[config.mk]
export PLATFORM = asap7
export DESIGN_NAME = spi_master_tx
export DESIGN_NICKNAME = d
export VERILOG_FILES = /design/src/rtl/spi_master_tx.sv
export SDC_FILE = /design/constraint.sdc
export NUM_CORES = 1
export LEC_CHECK = 0
export BUFFER_PORTS_ARGS = -buffer_cell BUFx4_ASAP7_75t_R
export CORE_MARGIN = 3
export CORE_UTILIZATION = 55
export CORNER = BC
export CTS_CLUSTER_DIAMETER = 40
export DETAILED_ROUTE_END_ITERATION = 7
export GPL_TIMING_DRIVEN = 0
export HOLD_SLACK_MARGIN = 12.0
export PLACE_DENSITY = 0.76
export SLEW_MARGIN = 30
export SYNTH_ARGS = -nofsm -noshare
export SYNTH_HDL_FRONTEND = slang
export SYNTH_SLANG_ARGS = --single-unit
[constraint.sdc]
# times in ps, capacitances in fF
create_clock -name clk -period 310 [get_ports clk]
set_input_delay 62 -clock clk [delete_from_list [all_inputs] [get_ports clk]]
set_output_delay 62 -clock clk [all_outputs]
set_load 1 [all_outputs]
[src/rtl/spi_master_tx.sv]
// Pixel SPI link transmitter: serialises valid/ready words MSB-first onto spi_clk/spi_mosi,
// with a hold register so consecutive words stream without gaps, and drives the receiver reset.
module spi_master_tx #(
  parameter int BITS_PER_PIXEL = 32,
  parameter int CLK_DIV        = 2,
  parameter int SYNC_CYCLES    = 4
) (
  input  logic                      clk,
  input  logic                      reset_n,
  input  logic [BITS_PER_PIXEL-1:0] in_data,
  input  logic                      in_valid,
  output logic                      in_ready,
  output logic                      spi_clk,
  output logic                      spi_mosi,
  output logic                      spi_rst,
  output logic                      busy,
  output logic                      word_done
);

  localparam int BCW = (BITS_PER_PIXEL > 1) ? $clog2(BITS_PER_PIXEL) : 1;
  localparam int DW  = (CLK_DIV > 1)        ? $clog2(CLK_DIV)        : 1;
  localparam int SW  = (SYNC_CYCLES > 1)    ? $clog2(SYNC_CYCLES)    : 1;

  typedef enum logic [1:0] {
    S_SYNC,
    S_IDLE,
    S_LOW,
    S_HIGH
  } state_e;

  state_e                    state_q, state_d;
  logic [SW-1:0]             sync_cnt_q, sync_cnt_d;
  logic [DW-1:0]             div_cnt_q, div_cnt_d;
  logic [BCW-1:0]            bit_cnt_q, bit_cnt_d;
  logic [BITS_PER_PIXEL-1:0] shift_q, shift_d;
  logic [BITS_PER_PIXEL-1:0] hold_q, hold_d;
  logic                      hold_valid_q, hold_valid_d;
  logic                      spi_clk_q, spi_clk_d;
  logic                      spi_mosi_q, spi_mosi_d;
  logic                      spi_rst_q, spi_rst_d;
  logic                      in_ready_q, in_ready_d;
  logic                      busy_q, busy_d;
  logic                      word_done_q, word_done_d;

  always_ff @(posedge clk or negedge reset_n) begin
    if (!reset_n) begin
      state_q      <= S_SYNC;
      sync_cnt_q   <= '0;
      div_cnt_q    <= '0;
      bit_cnt_q    <= '0;
      shift_q      <= '0;
      hold_q       <= '0;
      hold_valid_q <= 1'b0;
      spi_clk_q    <= 1'b0;
      spi_mosi_q   <= 1'b0;
      spi_rst_q    <= 1'b1;
      in_ready_q   <= 1'b0;
      busy_q       <= 1'b0;
      word_done_q  <= 1'b0;
    end else begin
      state_q      <= state_d;
      sync_cnt_q   <= sync_cnt_d;
      div_cnt_q    <= div_cnt_d;
      bit_cnt_q    <= bit_cnt_d;
      shift_q      <= shift_d;
      hold_q       <= hold_d;
      hold_valid_q <= hold_valid_d;
      spi_clk_q    <= spi_clk_d;
      spi_mosi_q   <= spi_mosi_d;
      spi_rst_q    <= spi_rst_d;
      in_ready_q   <= in_ready_d;
      busy_q       <= busy_d;
      word_done_q  <= word_done_d;
    end
  end

  always_comb begin
    state_d      = state_q;
    sync_cnt_d   = sync_cnt_q;
    div_cnt_d    = div_cnt_q;
    bit_cnt_d    = bit_cnt_q;
    shift_d      = shift_q;
    hold_d       = hold_q;
    hold_valid_d = hold_valid_q;
    spi_clk_d    = spi_clk_q;
    spi_mosi_d   = spi_mosi_q;
    spi_rst_d    = spi_rst_q;
    busy_d       = busy_q;
    word_done_d  = 1'b0;

    case (state_q)
      S_SYNC: begin
        spi_rst_d = 1'b1;
        if (sync_cnt_q == SW'(SYNC_CYCLES - 1)) begin
          spi_rst_d = 1'b0;
          state_d   = S_IDLE;
        end else begin
          sync_cnt_d = sync_cnt_q + SW'(1);
        end
      end
      S_IDLE: begin
        spi_clk_d = 1'b0;
        busy_d    = 1'b0;
        if (hold_valid_q) begin
          shift_d      = hold_q;
          spi_mosi_d   = hold_q[BITS_PER_PIXEL-1];
          bit_cnt_d    = BCW'(BITS_PER_PIXEL - 1);
          div_cnt_d    = '0;
          hold_valid_d = 1'b0;
          busy_d       = 1'b1;
          state_d      = S_LOW;
        end
      end
      S_LOW: begin
        if (div_cnt_q == DW'(CLK_DIV - 1)) begin
          div_cnt_d = '0;
          spi_clk_d = 1'b1;
          state_d   = S_HIGH;
        end else begin
          div_cnt_d = div_cnt_q + DW'(1);
        end
      end
      S_HIGH: begin
        if (div_cnt_q == DW'(CLK_DIV - 1)) begin
          div_cnt_d = '0;
          spi_clk_d = 1'b0;
          if (bit_cnt_q != '0) begin
            bit_cnt_d  = bit_cnt_q - BCW'(1);
            shift_d    = shift_q << 1;
            spi_mosi_d = shift_d[BITS_PER_PIXEL-1];
            state_d    = S_LOW;
          end else begin
            word_done_d = 1'b1;
            // Reload straight from the hold register so the next word follows with no idle cycle.
            if (hold_valid_q) begin
              shift_d      = hold_q;
              spi_mosi_d   = hold_q[BITS_PER_PIXEL-1];
              bit_cnt_d    = BCW'(BITS_PER_PIXEL - 1);
              hold_valid_d = 1'b0;
              state_d      = S_LOW;
            end else begin
              spi_mosi_d = 1'b0;
              busy_d     = 1'b0;
              state_d    = S_IDLE;
            end
          end
        end else begin
          div_cnt_d = div_cnt_q + DW'(1);
        end
      end
      default: state_d = S_SYNC;
    endcase

    if (in_valid && in_ready_q) begin
      hold_d       = in_data;
      hold_valid_d = 1'b1;
    end

    in_ready_d = !hold_valid_d && (state_d != S_SYNC);
  end

  assign in_ready  = in_ready_q;
  assign spi_clk   = spi_clk_q;
  assign spi_mosi  = spi_mosi_q;
  assign spi_rst   = spi_rst_q;
  assign busy      = busy_q;
  assign word_done = word_done_q;

endmodule
==> results.toml, run 1 <==
[run_status]
status = "finished, final reports clean"

[logic_synthesis]
synth_top_cell_area_share_pct = 51.5
synth-simple-area-share_pct = 8.55
synth-adder-area-share_pct = 0
synth_top_area_cell = "DFFASRHQNx1"
yosysMostFrequentCell = "DFFASRHQNx1"
synth-compound-area-share_pct = 34.4
async_flop_share_pct = 100
yosys-top-cells-area = "DFFASRHQNx1, AO21x1, OA22x2"
ys_seq_area_share_pct = 51.5
ys_top_cells_by_count = "DFFASRHQNx1, AO21x1, OA21x2"
ys.flop_type = "DFFASRHQNx1"
ys_warn_count = 1
ys_ff_latch = 80
syn_avg_cell_area_um2 = 0.160
synthDistinctLibCells = 26
synth_xor_xnor_area_share_pct = 0
syn_inst = 368
synth_area_um2 = 58.8
synth_comb_area_leader = "compound AO/OA/AOI/OAI gates"

[power]
p_switching_w = 0.000774
p_seq_share_pct = 36.9
power_density_nw_per_um2 = 30000
clockPowerShare_pct = 13.1
sw_frac_of_total_pct = 36.6
ir_worst_vdd_v = 0.00965
power_leakage_nw = 32.5
p_int_w = 0.00134
p_total_w = 0.00211
p_comb_share_pct = 49.9

[cts]
cts_root_buf = "BUFx2"
insertion_delay_ps = 48
cts-resized-gates = 0
clk_pin_slew_ps = 27
postCtsSetupBuffers = 0
clkSinkCount = 80
cts_hold_buf = 0
h-tree-depth = 3
cts_made_buffers = 9
clockBufferDepth = 2
cts_tree = "done"

[sta]
fmax_ghz = 4.82
hold_violations = 0
fin_crit_ps = 207
layout_setup_ws_ps = 103
tns_ps = 0
final_max_slew_viol_count = 0
worst_pin_slew_ps = 172
timing.slew.headroom_pct = 46.2
rsz0062_at_grt = "no"
setup_viol = 0
finalCritPeriodShare_pct = 66.9
finClkSkew_ps = 4.66

[floorplanning]
start_util_pct = 57.1
die_x_um = 16.3
core_um2 = 103
core.rowCount = 37
io_pins = 41
fp.dieArea_um2 = 267
die_h_um = 16.3

[hold_path]
hp-class = "in2reg"
hold_depth = 2

[place]
port_buffers = 40
place_ws_ps = 112
dp_cells = 561
dpl.hpwl_um = 867
placed_area_um2 = 68.5
place.gp.congestion = 0.556

[detailed_routing]
drt.antenna.violating_nets = 0
avgViaCountPerCell = 6.91
first_iter_violations = 82
drc = 0
routedWlPerCell_um = 2.06
firstDrtPassIters = 4
via_count = 3985
drt-total-wl_um = 1190

[layout]
fin_area_um2 = 70.5
fillers = 572
syn_to_final_growth_pct = 19.7
fin_nets = 533
instances_no_fill = 577
antenna_cells = 0
drive_gt1_share_pct = 32.6

[worst_setup_path]
arrival_ps = 241
start_kind = "flip-flop"
cp-end-kind = "flip-flop"
worst-path-max-fanout = 10
crit_required_ps = 344
worstSetupPathType = "reg2reg"
worst_r2r_path_depth = 5

[global_route]
grt_pass1_wl_um = 1870
grt_overflow = 0
grt.total_usage_pct = 5.36
grt_max_degree = 81
grt_pass1_vias = 3796

[job]
drv_cap = 0
==> layout make-up <==
class / instances / area (µm²) / share of cell area, %
clock buffer: 16 / 1.91 / 2.71
tap: 74 / 2.16 / 3.06
multi-input combinational: 240 / 25.3 / 35.9
inverter: 15 / 0.656 / 0.931
buffer: 32 / 2.55 / 3.62
sequential: 80 / 30.3 / 43.0
tie: 80 / 3.50 / 4.97
timing repair buffer: 40 / 4.08 / 5.79
==> final timing paths <==
check                                          start                        end  slack [ps]
setup / recovery            bit_cnt_q[3]$_DFFE_PN0P_     shift_q[3]$_DFFE_PN0P_         103
setup reg to reg            bit_cnt_q[3]$_DFFE_PN0P_     shift_q[3]$_DFFE_PN0P_         103
min in group asynchronous                    reset_n     hold_q[21]$_DFFE_PN0P_          30
hold / removal                           in_data[11]     hold_q[11]$_DFFE_PN0P_          30
max in group asynchronous                    reset_n        spi_rst$_DFFE_PN1P_         206
hold reg to reg            sync_cnt_q[1]$_DFFE_PN0P_  sync_cnt_q[1]$_DFFE_PN0P_          39
==> flip-flops by register name, indices dropped and copies added (netlist names), 2 cells and up <==
register and flops:
bit_cnt_q 5, hold_q 32, shift_q 31, state_q 2
sync_cnt_q 2
==> critical path, cell delays in order, from the launching register on <==
cell	delay, ps
DFFASRHQNx1	61
AND5x2	44
OA21x2	28
NOR2x2	21
BUFx6f	24
AOI21x1	10
==> metrics by stage <==
stage	utilization, %	hold slack, ps
after floorplan	-	36.2
after global placement	66.5	38.7
after detailed placement	66.5	39.3
after CTS	68.4	27.8
after global routing	68.4	25.5
final	68.4	29.6
==> power by group through the flow <==
stage	combinational [W]	clock [W]	sequential [W]
finish	0.00106	0.000278	0.000781
CTS	0.00106	0.000279	0.000781
global placement	0.00104	0	0.000789
floorplan	0.000930	0	0.000771
global route	0.00110	0.000290	0.000791
detailed placement	0.00105	0	0.000792
==> placed cells by master, fill, tap and decap left out, drive strengths merged <==
master	netlist	routed
AND2	2	2
AND3	4	4
AND4	2	2
AND5	1	1
AO21	70	70
AO22	1	1
AO221	3	3
AOI21	35	35
AOI211	1	1
AOI22	1	1
BUF	32	88
DFFASRHQN	80	80
INV	15	15
NAND2	3	3
NOR2	37	37
OA21	37	37
OA211	2	2
OA22	31	31
OAI21	4	4
OAI22	1	1
OR2	2	2
OR3	2	2
OR4	1	1
TIEHI	1	80
==> metal layers <==
layer | up-vias | global-route usage, % | wire [µm]
M7 | - | 0 | 0
M6 | 0 | 0 | 0
M5 | 0 | 1.90 | 51
M4 | 34 | 2.29 | 127
M3 | 215 | 10.2 | 577
M2 | 2253 | 11.8 | 430
M1 | 1483 | - | -
==> cells by family after synthesis <==
family | Yosys count
DFF | 80
buffers and inverters | 47
other | 1
AOI/OAI and AO/OA | 186
and+or+nand+nor | 54
No activity file was read; power rests on OpenSTA's default activity.
==> inputs of run 2 (changes only) <==
Settings changed: CORE_UTILIZATION 55 to 54, PLACE_DENSITY 0.76 to 0.78.
Clock period 310 ps to 170 ps, I/O delays scaled along.
==> results.toml, run 2 (synthesis gave the netlist of run 1 again) <==
[worst_setup_path]
worst-path-max-fanout = 10
worstSetupPathType = "reg2reg"
arrival_ps = 213
worst_r2r_path_depth = 5
cp-end-kind = "flip-flop"
rrSetupSlack_ps = -9
r2r-start = "bit_cnt_q[3]$_DFFE_PN0P_"
critical-path-top-delay-family = "simple AND/OR/NAND/NOR gates"
crit_slowest_cell = "DFFASRHQNx1"
crit_start = "bit_cnt_q[3]$_DFFE_PN0P_"
path_cells = "AND5x2, OA21x2, NOR2x2, BUFx6f, AOI21x1"
crit_required_ps = 205
critPathBufInv = 1
critical_path.max_stage_delay_ps = 49
crit_end = "shift_q[1]$_DFFE_PN0P_"
start_kind = "flip-flop"
cp.depth = 5
r2r_end = "shift_q[1]$_DFFE_PN0P_"

[floorplanning]
io_pins = 41
fp.dieArea_um2 = 270
core.rowCount = 37
start_util_pct = 56.8
die_x_um = 16.4
die_h_um = 16.4
core_um2 = 104

[power]
p_switching_w = 0.00144
ir_worst_vdd_v = 0.0165
p_comb_share_pct = 53.4
power_density_nw_per_um2 = 51000
p_int_w = 0.00243
power_leakage_nw = 36.3
sw_frac_of_total_pct = 37.1
p_seq_share_pct = 36.3
clockPowerShare_pct = 10.3

[cts]
h-tree-depth = 3
clkSinkCount = 80
cts_tree = "done"
clockBufferDepth = 2
cts_root_buf = "BUFx2"
insertion_delay_ps = 47
clk_pin_slew_ps = 26
cts_made_buffers = 9

[place]
dpl.hpwl_um = 863
place.gp.congestion = 0.559
port_buffers = 40
place_ws_ps = -27.3

[sta]
rsz0062_at_grt = "yes"
finClkSkew_ps = 3.30
hold_violations = 0
timing.slew.headroom_pct = 47.5
finalCritPeriodShare_pct = 105
fmax_ghz = 5.60
worst_pin_slew_ps = 168
fin_crit_ps = 179
layout_setup_ws_ps = -8.54
whs_ps = 16.7
final_max_slew_viol_count = 0
setup_viol = 34

[global_route]
grt_overflow = 0
grt_pass1_vias = 3961
grt_pass1_wl_um = 1980
grt.total_usage_pct = 5.61
grt_max_degree = 81

[layout]
final_common_cell = "BUFx2"
top_register = "hold_q"
fin_nets = 608
antenna_cells = 0
top_regs = "hold_q x32, shift_q x31, bit_cnt_q x5"
syn_to_final_growth_pct = 29.0
drive_gt1_share_pct = 41.4
mostFrequentLayoutCells = "BUFx2, DFFASRHQNx1, TIEHIx1"
largest_reg_flops = 32

[detailed_routing]
avgViaCountPerCell = 6.82
via_count = 4429
first_iter_violations = 64
routedWlPerCell_um = 2.01
firstDrtPassIters = 3
drc = 0
drt-total-wl_um = 1300
drt.antenna.violating_nets = 0

[run_status]
violations = "setup timing"
status = "finished with violations"

[hold_path]
hp-class = "in2async"

[job]
drv_cap = 0
==> run 2: worst min-delay path by stage <==
stage | from | endpoint | slack (ps) | cells after the start
after global placement | sync_cnt_q[1]$_DFFE_PN0P_ | sync_cnt_q[1]$_DFFE_PN0P_ | 39 | 1
after CTS | in_data[10] | hold_q[10]$_DFFE_PN0P_ | 12 | 3
after detailed placement | sync_cnt_q[1]$_DFFE_PN0P_ | sync_cnt_q[1]$_DFFE_PN0P_ | 41 | 1
after global routing | reset_n | hold_q[20]$_DFFE_PN0P_ | 15 | 2
final | reset_n | hold_q[21]$_DFFE_PN0P_ | 17 | 2
after floorplan | reset_n | spi_rst$_DFFE_PN1P_ | 8 | 0
==> run 2: repair_timing <==
action                     in CTS  in global routing
pin swaps                       1                  0
setup buffers                  10                  1
hold endpoints to repair       32                 41
resized for setup              19                  1
hold buffers                   36                 29
setup endpoints to repair      37                 37
==> run 2: per-stage QoR <==
stage / TNS, ps / util, % / cells / cell area [µm²] / total power (W)
4_1_cts: -160 / 71.2 / 619 / 73.7 / 0.00384
3_3_place_gp: -815 / 66.2 / 561 / 68.6 / 0.00335
3_5_place_dp: -844 / 66.2 / 561 / 68.6 / 0.00337
2_1_floorplan: -232 / - / 447 / 62.3 / 0.00311
5_1_grt: -374 / 73.3 / 649 / 75.9 / 0.00399
6_report: -231 / 73.3 / 649 / 75.9 / 0.00387
==> run 2: cell type report <==
cell class | instances | area [µm²]
flip-flops and latches | 80 | 30.3
plain buffers | 31 | 2.84
well taps | 74 | 2.16
fillers | 493 | 27.6
inverters | 15 | 0.685
multi-input cells | 240 | 25.3
clock buffers | 13 | 1.31
repair buffers | 116 | 9.84
tie cells | 80 | 3.50
==> run 2: power groups by stage <==
stage	Clock (W)	Sequential (W)	Combinational, W
3_5_place_dp	0	0.00145	0.00193
3_3_place_gp	0	0.00144	0.00191
5_1_grt	0.000418	0.00142	0.00215
4_1_cts	0.000396	0.00140	0.00204
6_report	0.000397	0.00141	0.00207
2_1_floorplan	0	0.00141	0.00170
==> run 2: worst register-to-register path: stages (launching register included) <==
cell and delay [ps]:
DFFASRHQNx1 49, AND5x2 39, OA21x2 27, NOR2x2 16, BUFx6f 22, AOI21x1 13
==> run 2: per-layer routing <==
layer,track usage [%],wire (µm)
M2,12.1,447
M3,10.9,658
M4,2.31,141
M5,2.11,56
M6,0,0
M7,0,0
==> inputs of run 3 (changes only) <==
Settings changed: TNS_END_PERCENT set to 50.
==> results.toml, run 3 (synthesis gave the netlist of run 1 again) <==
[place]
place.gp.congestion = 0.533
dp_cells = 561
port_buffers = 40
dpl.hpwl_um = 870

[global_route]
grt_overflow = 0
grt_pass1_vias = 3948
grt.total_usage_pct = 5.72
grt_max_degree = 81
grt_pass1_wl_um = 2030

[layout]
drive_gt1_share_pct = 41.7
mostFrequentLayoutCells = "BUFx2, DFFASRHQNx1, TIEHIx1"
antenna_cells = 0
top_register = "hold_q"
fin_nets = 609
instances_no_fill = 652
top_regs = "hold_q x32, shift_q x31, bit_cnt_q x5"
final_common_cell = "BUFx2"
syn_to_final_growth_pct = 29.5
fillers = 509
largest_reg_flops = 32

[detailed_routing]
routedWlPerCell_um = 1.95
drc = 0
avgViaCountPerCell = 6.73
via_count = 4385
firstDrtPassIters = 3
drt.antenna.violating_nets = 0
drt-total-wl_um = 1270
first_iter_violations = 148

[cts]
h-tree-depth = 3
cts_root_buf = "BUFx2"
clk_pin_slew_ps = 25
clkSinkCount = 80
cts_tree = "done"
clockBufferDepth = 2
insertion_delay_ps = 48
cts_made_buffers = 9

[sta]
worst_pin_slew_ps = 247
finalCritPeriodShare_pct = 106
rsz0062_at_grt = "yes"
hold_violations = 0
fmax_ghz = 5.56
finClkSkew_ps = 4.33
final_max_slew_viol_count = 0
setup_viol = 34
layout_setup_ws_ps = -9.78
fin_crit_ps = 180
timing.slew.headroom_pct = 22.8

[floorplanning]
fp.dieArea_um2 = 270
core.rowCount = 37
die_h_um = 16.4
start_util_pct = 56.8
die_x_um = 16.4
core_um2 = 104
io_pins = 41

[power]
p_comb_share_pct = 53.7
power_leakage_nw = 36.6
p_seq_share_pct = 36.4
p_total_w = 0.00385
p_switching_w = 0.00143
clockPowerShare_pct = 9.9
p_int_w = 0.00242
sw_frac_of_total_pct = 37.2
ir_worst_vdd_v = 0.0175
power_density_nw_per_um2 = 50600

[run_status]
status = "finished with violations"
violations = "setup timing"

[worst_setup_path]
crit_required_ps = 204
cp-end-kind = "flip-flop"
arrival_ps = 214
crit_slowest_cell = "DFFASRHQNx1"
path_cells = "AND5x2, OA21x2, NOR2x2, BUFx6f, AOI21x1"
worst-path-max-fanout = 10
critical_path.max_stage_delay_ps = 49
worstSetupPathType = "reg2reg"
start_kind = "flip-flop"

[hold_path]
hp-class = "in2async"

[job]
drv_cap = 0
-- run 3: worst paths after layout --
kind | endpoint | slack, ps | cells past startpoint | startpoint
max in group asynchronous | hold_q[22]$_DFFE_PN0P_ | 85 | 2 | reset_n
setup / recovery | shift_q[21]$_DFFE_PN0P_ | -10 | 5 | bit_cnt_q[3]$_DFFE_PN0P_
hold reg to reg | sync_cnt_q[1]$_DFFE_PN0P_ | 40 | 1 | sync_cnt_q[1]$_DFFE_PN0P_
hold / removal | shift_q[21]$_DFFE_PN0P_ | 1 | 2 | reset_n
min in group clk | hold_q[19]$_DFFE_PN0P_ | 23 | 4 | in_valid
setup reg to reg | shift_q[21]$_DFFE_PN0P_ | -10 | 5 | bit_cnt_q[3]$_DFFE_PN0P_
-- run 3: area by class of cell --
| cell class | instances | area (µm²) | share of cell area, % |
|---|---|---|---|
| Inverter | 15 | 0.685 | 0.900 |
| Tap cell | 74 | 2.16 | 2.83 |
| Multi-Input combinational cell | 240 | 25.3 | 33.2 |
| Sequential cell | 80 | 30.3 | 39.8 |
| Clock buffer | 15 | 1.30 | 1.70 |
| Tie cell | 80 | 3.50 | 4.59 |
| Timing Repair Buffer | 117 | 9.93 | 13.0 |
| Buffer | 31 | 3.02 | 3.96 |
-- run 3: timing repair --
item,CTS,global route
pin swaps,2,4
setup buffers,12,0
hold buffers,34,31
hold endpoints to repair,32,33
setup endpoints to repair,37,37
resized for setup,20,4
-- run 3: power by group through the flow --
stage / logic (W) / registers [W] / clock network (W)
2_1_floorplan: 0.00170 / 0.00141 / 0
3_3_place_gp: 0.00190 / 0.00144 / 0
3_5_place_dp: 0.00193 / 0.00145 / 0
4_1_cts: 0.00205 / 0.00140 / 0.000382
5_1_grt: 0.00216 / 0.00142 / 0.000404
6_report: 0.00207 / 0.00140 / 0.000380
-- run 3: metrics by stage --
step	utilization [%]	setup TNS [ps]	cell area, µm²	setup slack, ps	hold WS (ps)
2_1_floorplan	-	-232	62.3	-8.17	8.21
3_3_place_gp	66.2	-853	68.6	-27.3	38.8
3_5_place_dp	66.2	-889	68.6	-28.4	39.6
4_1_cts	71.2	-173	73.7	-6.49	12.0
5_1_grt	73.6	-360	76.2	-12.6	16.6
6_report	73.6	-240	76.2	-9.78	1.34
-- run 3: per-layer routing --
metal	vias up	GRT usage (%)	routed length, µm
M5	0	2.10	60
M4	36	2.33	146
M6	0	0	0
M2	2409	13.2	462
M7	-	0	0
M3	306	10.4	603
M1	1634	-	-
-- run 3: worst max-delay path, delay by kind of cell (launching register included) --
kind	cells	cell delay (ps)
buf+inv	1	21
flops	1	49
compound gates	2	36
simple gates	2	54
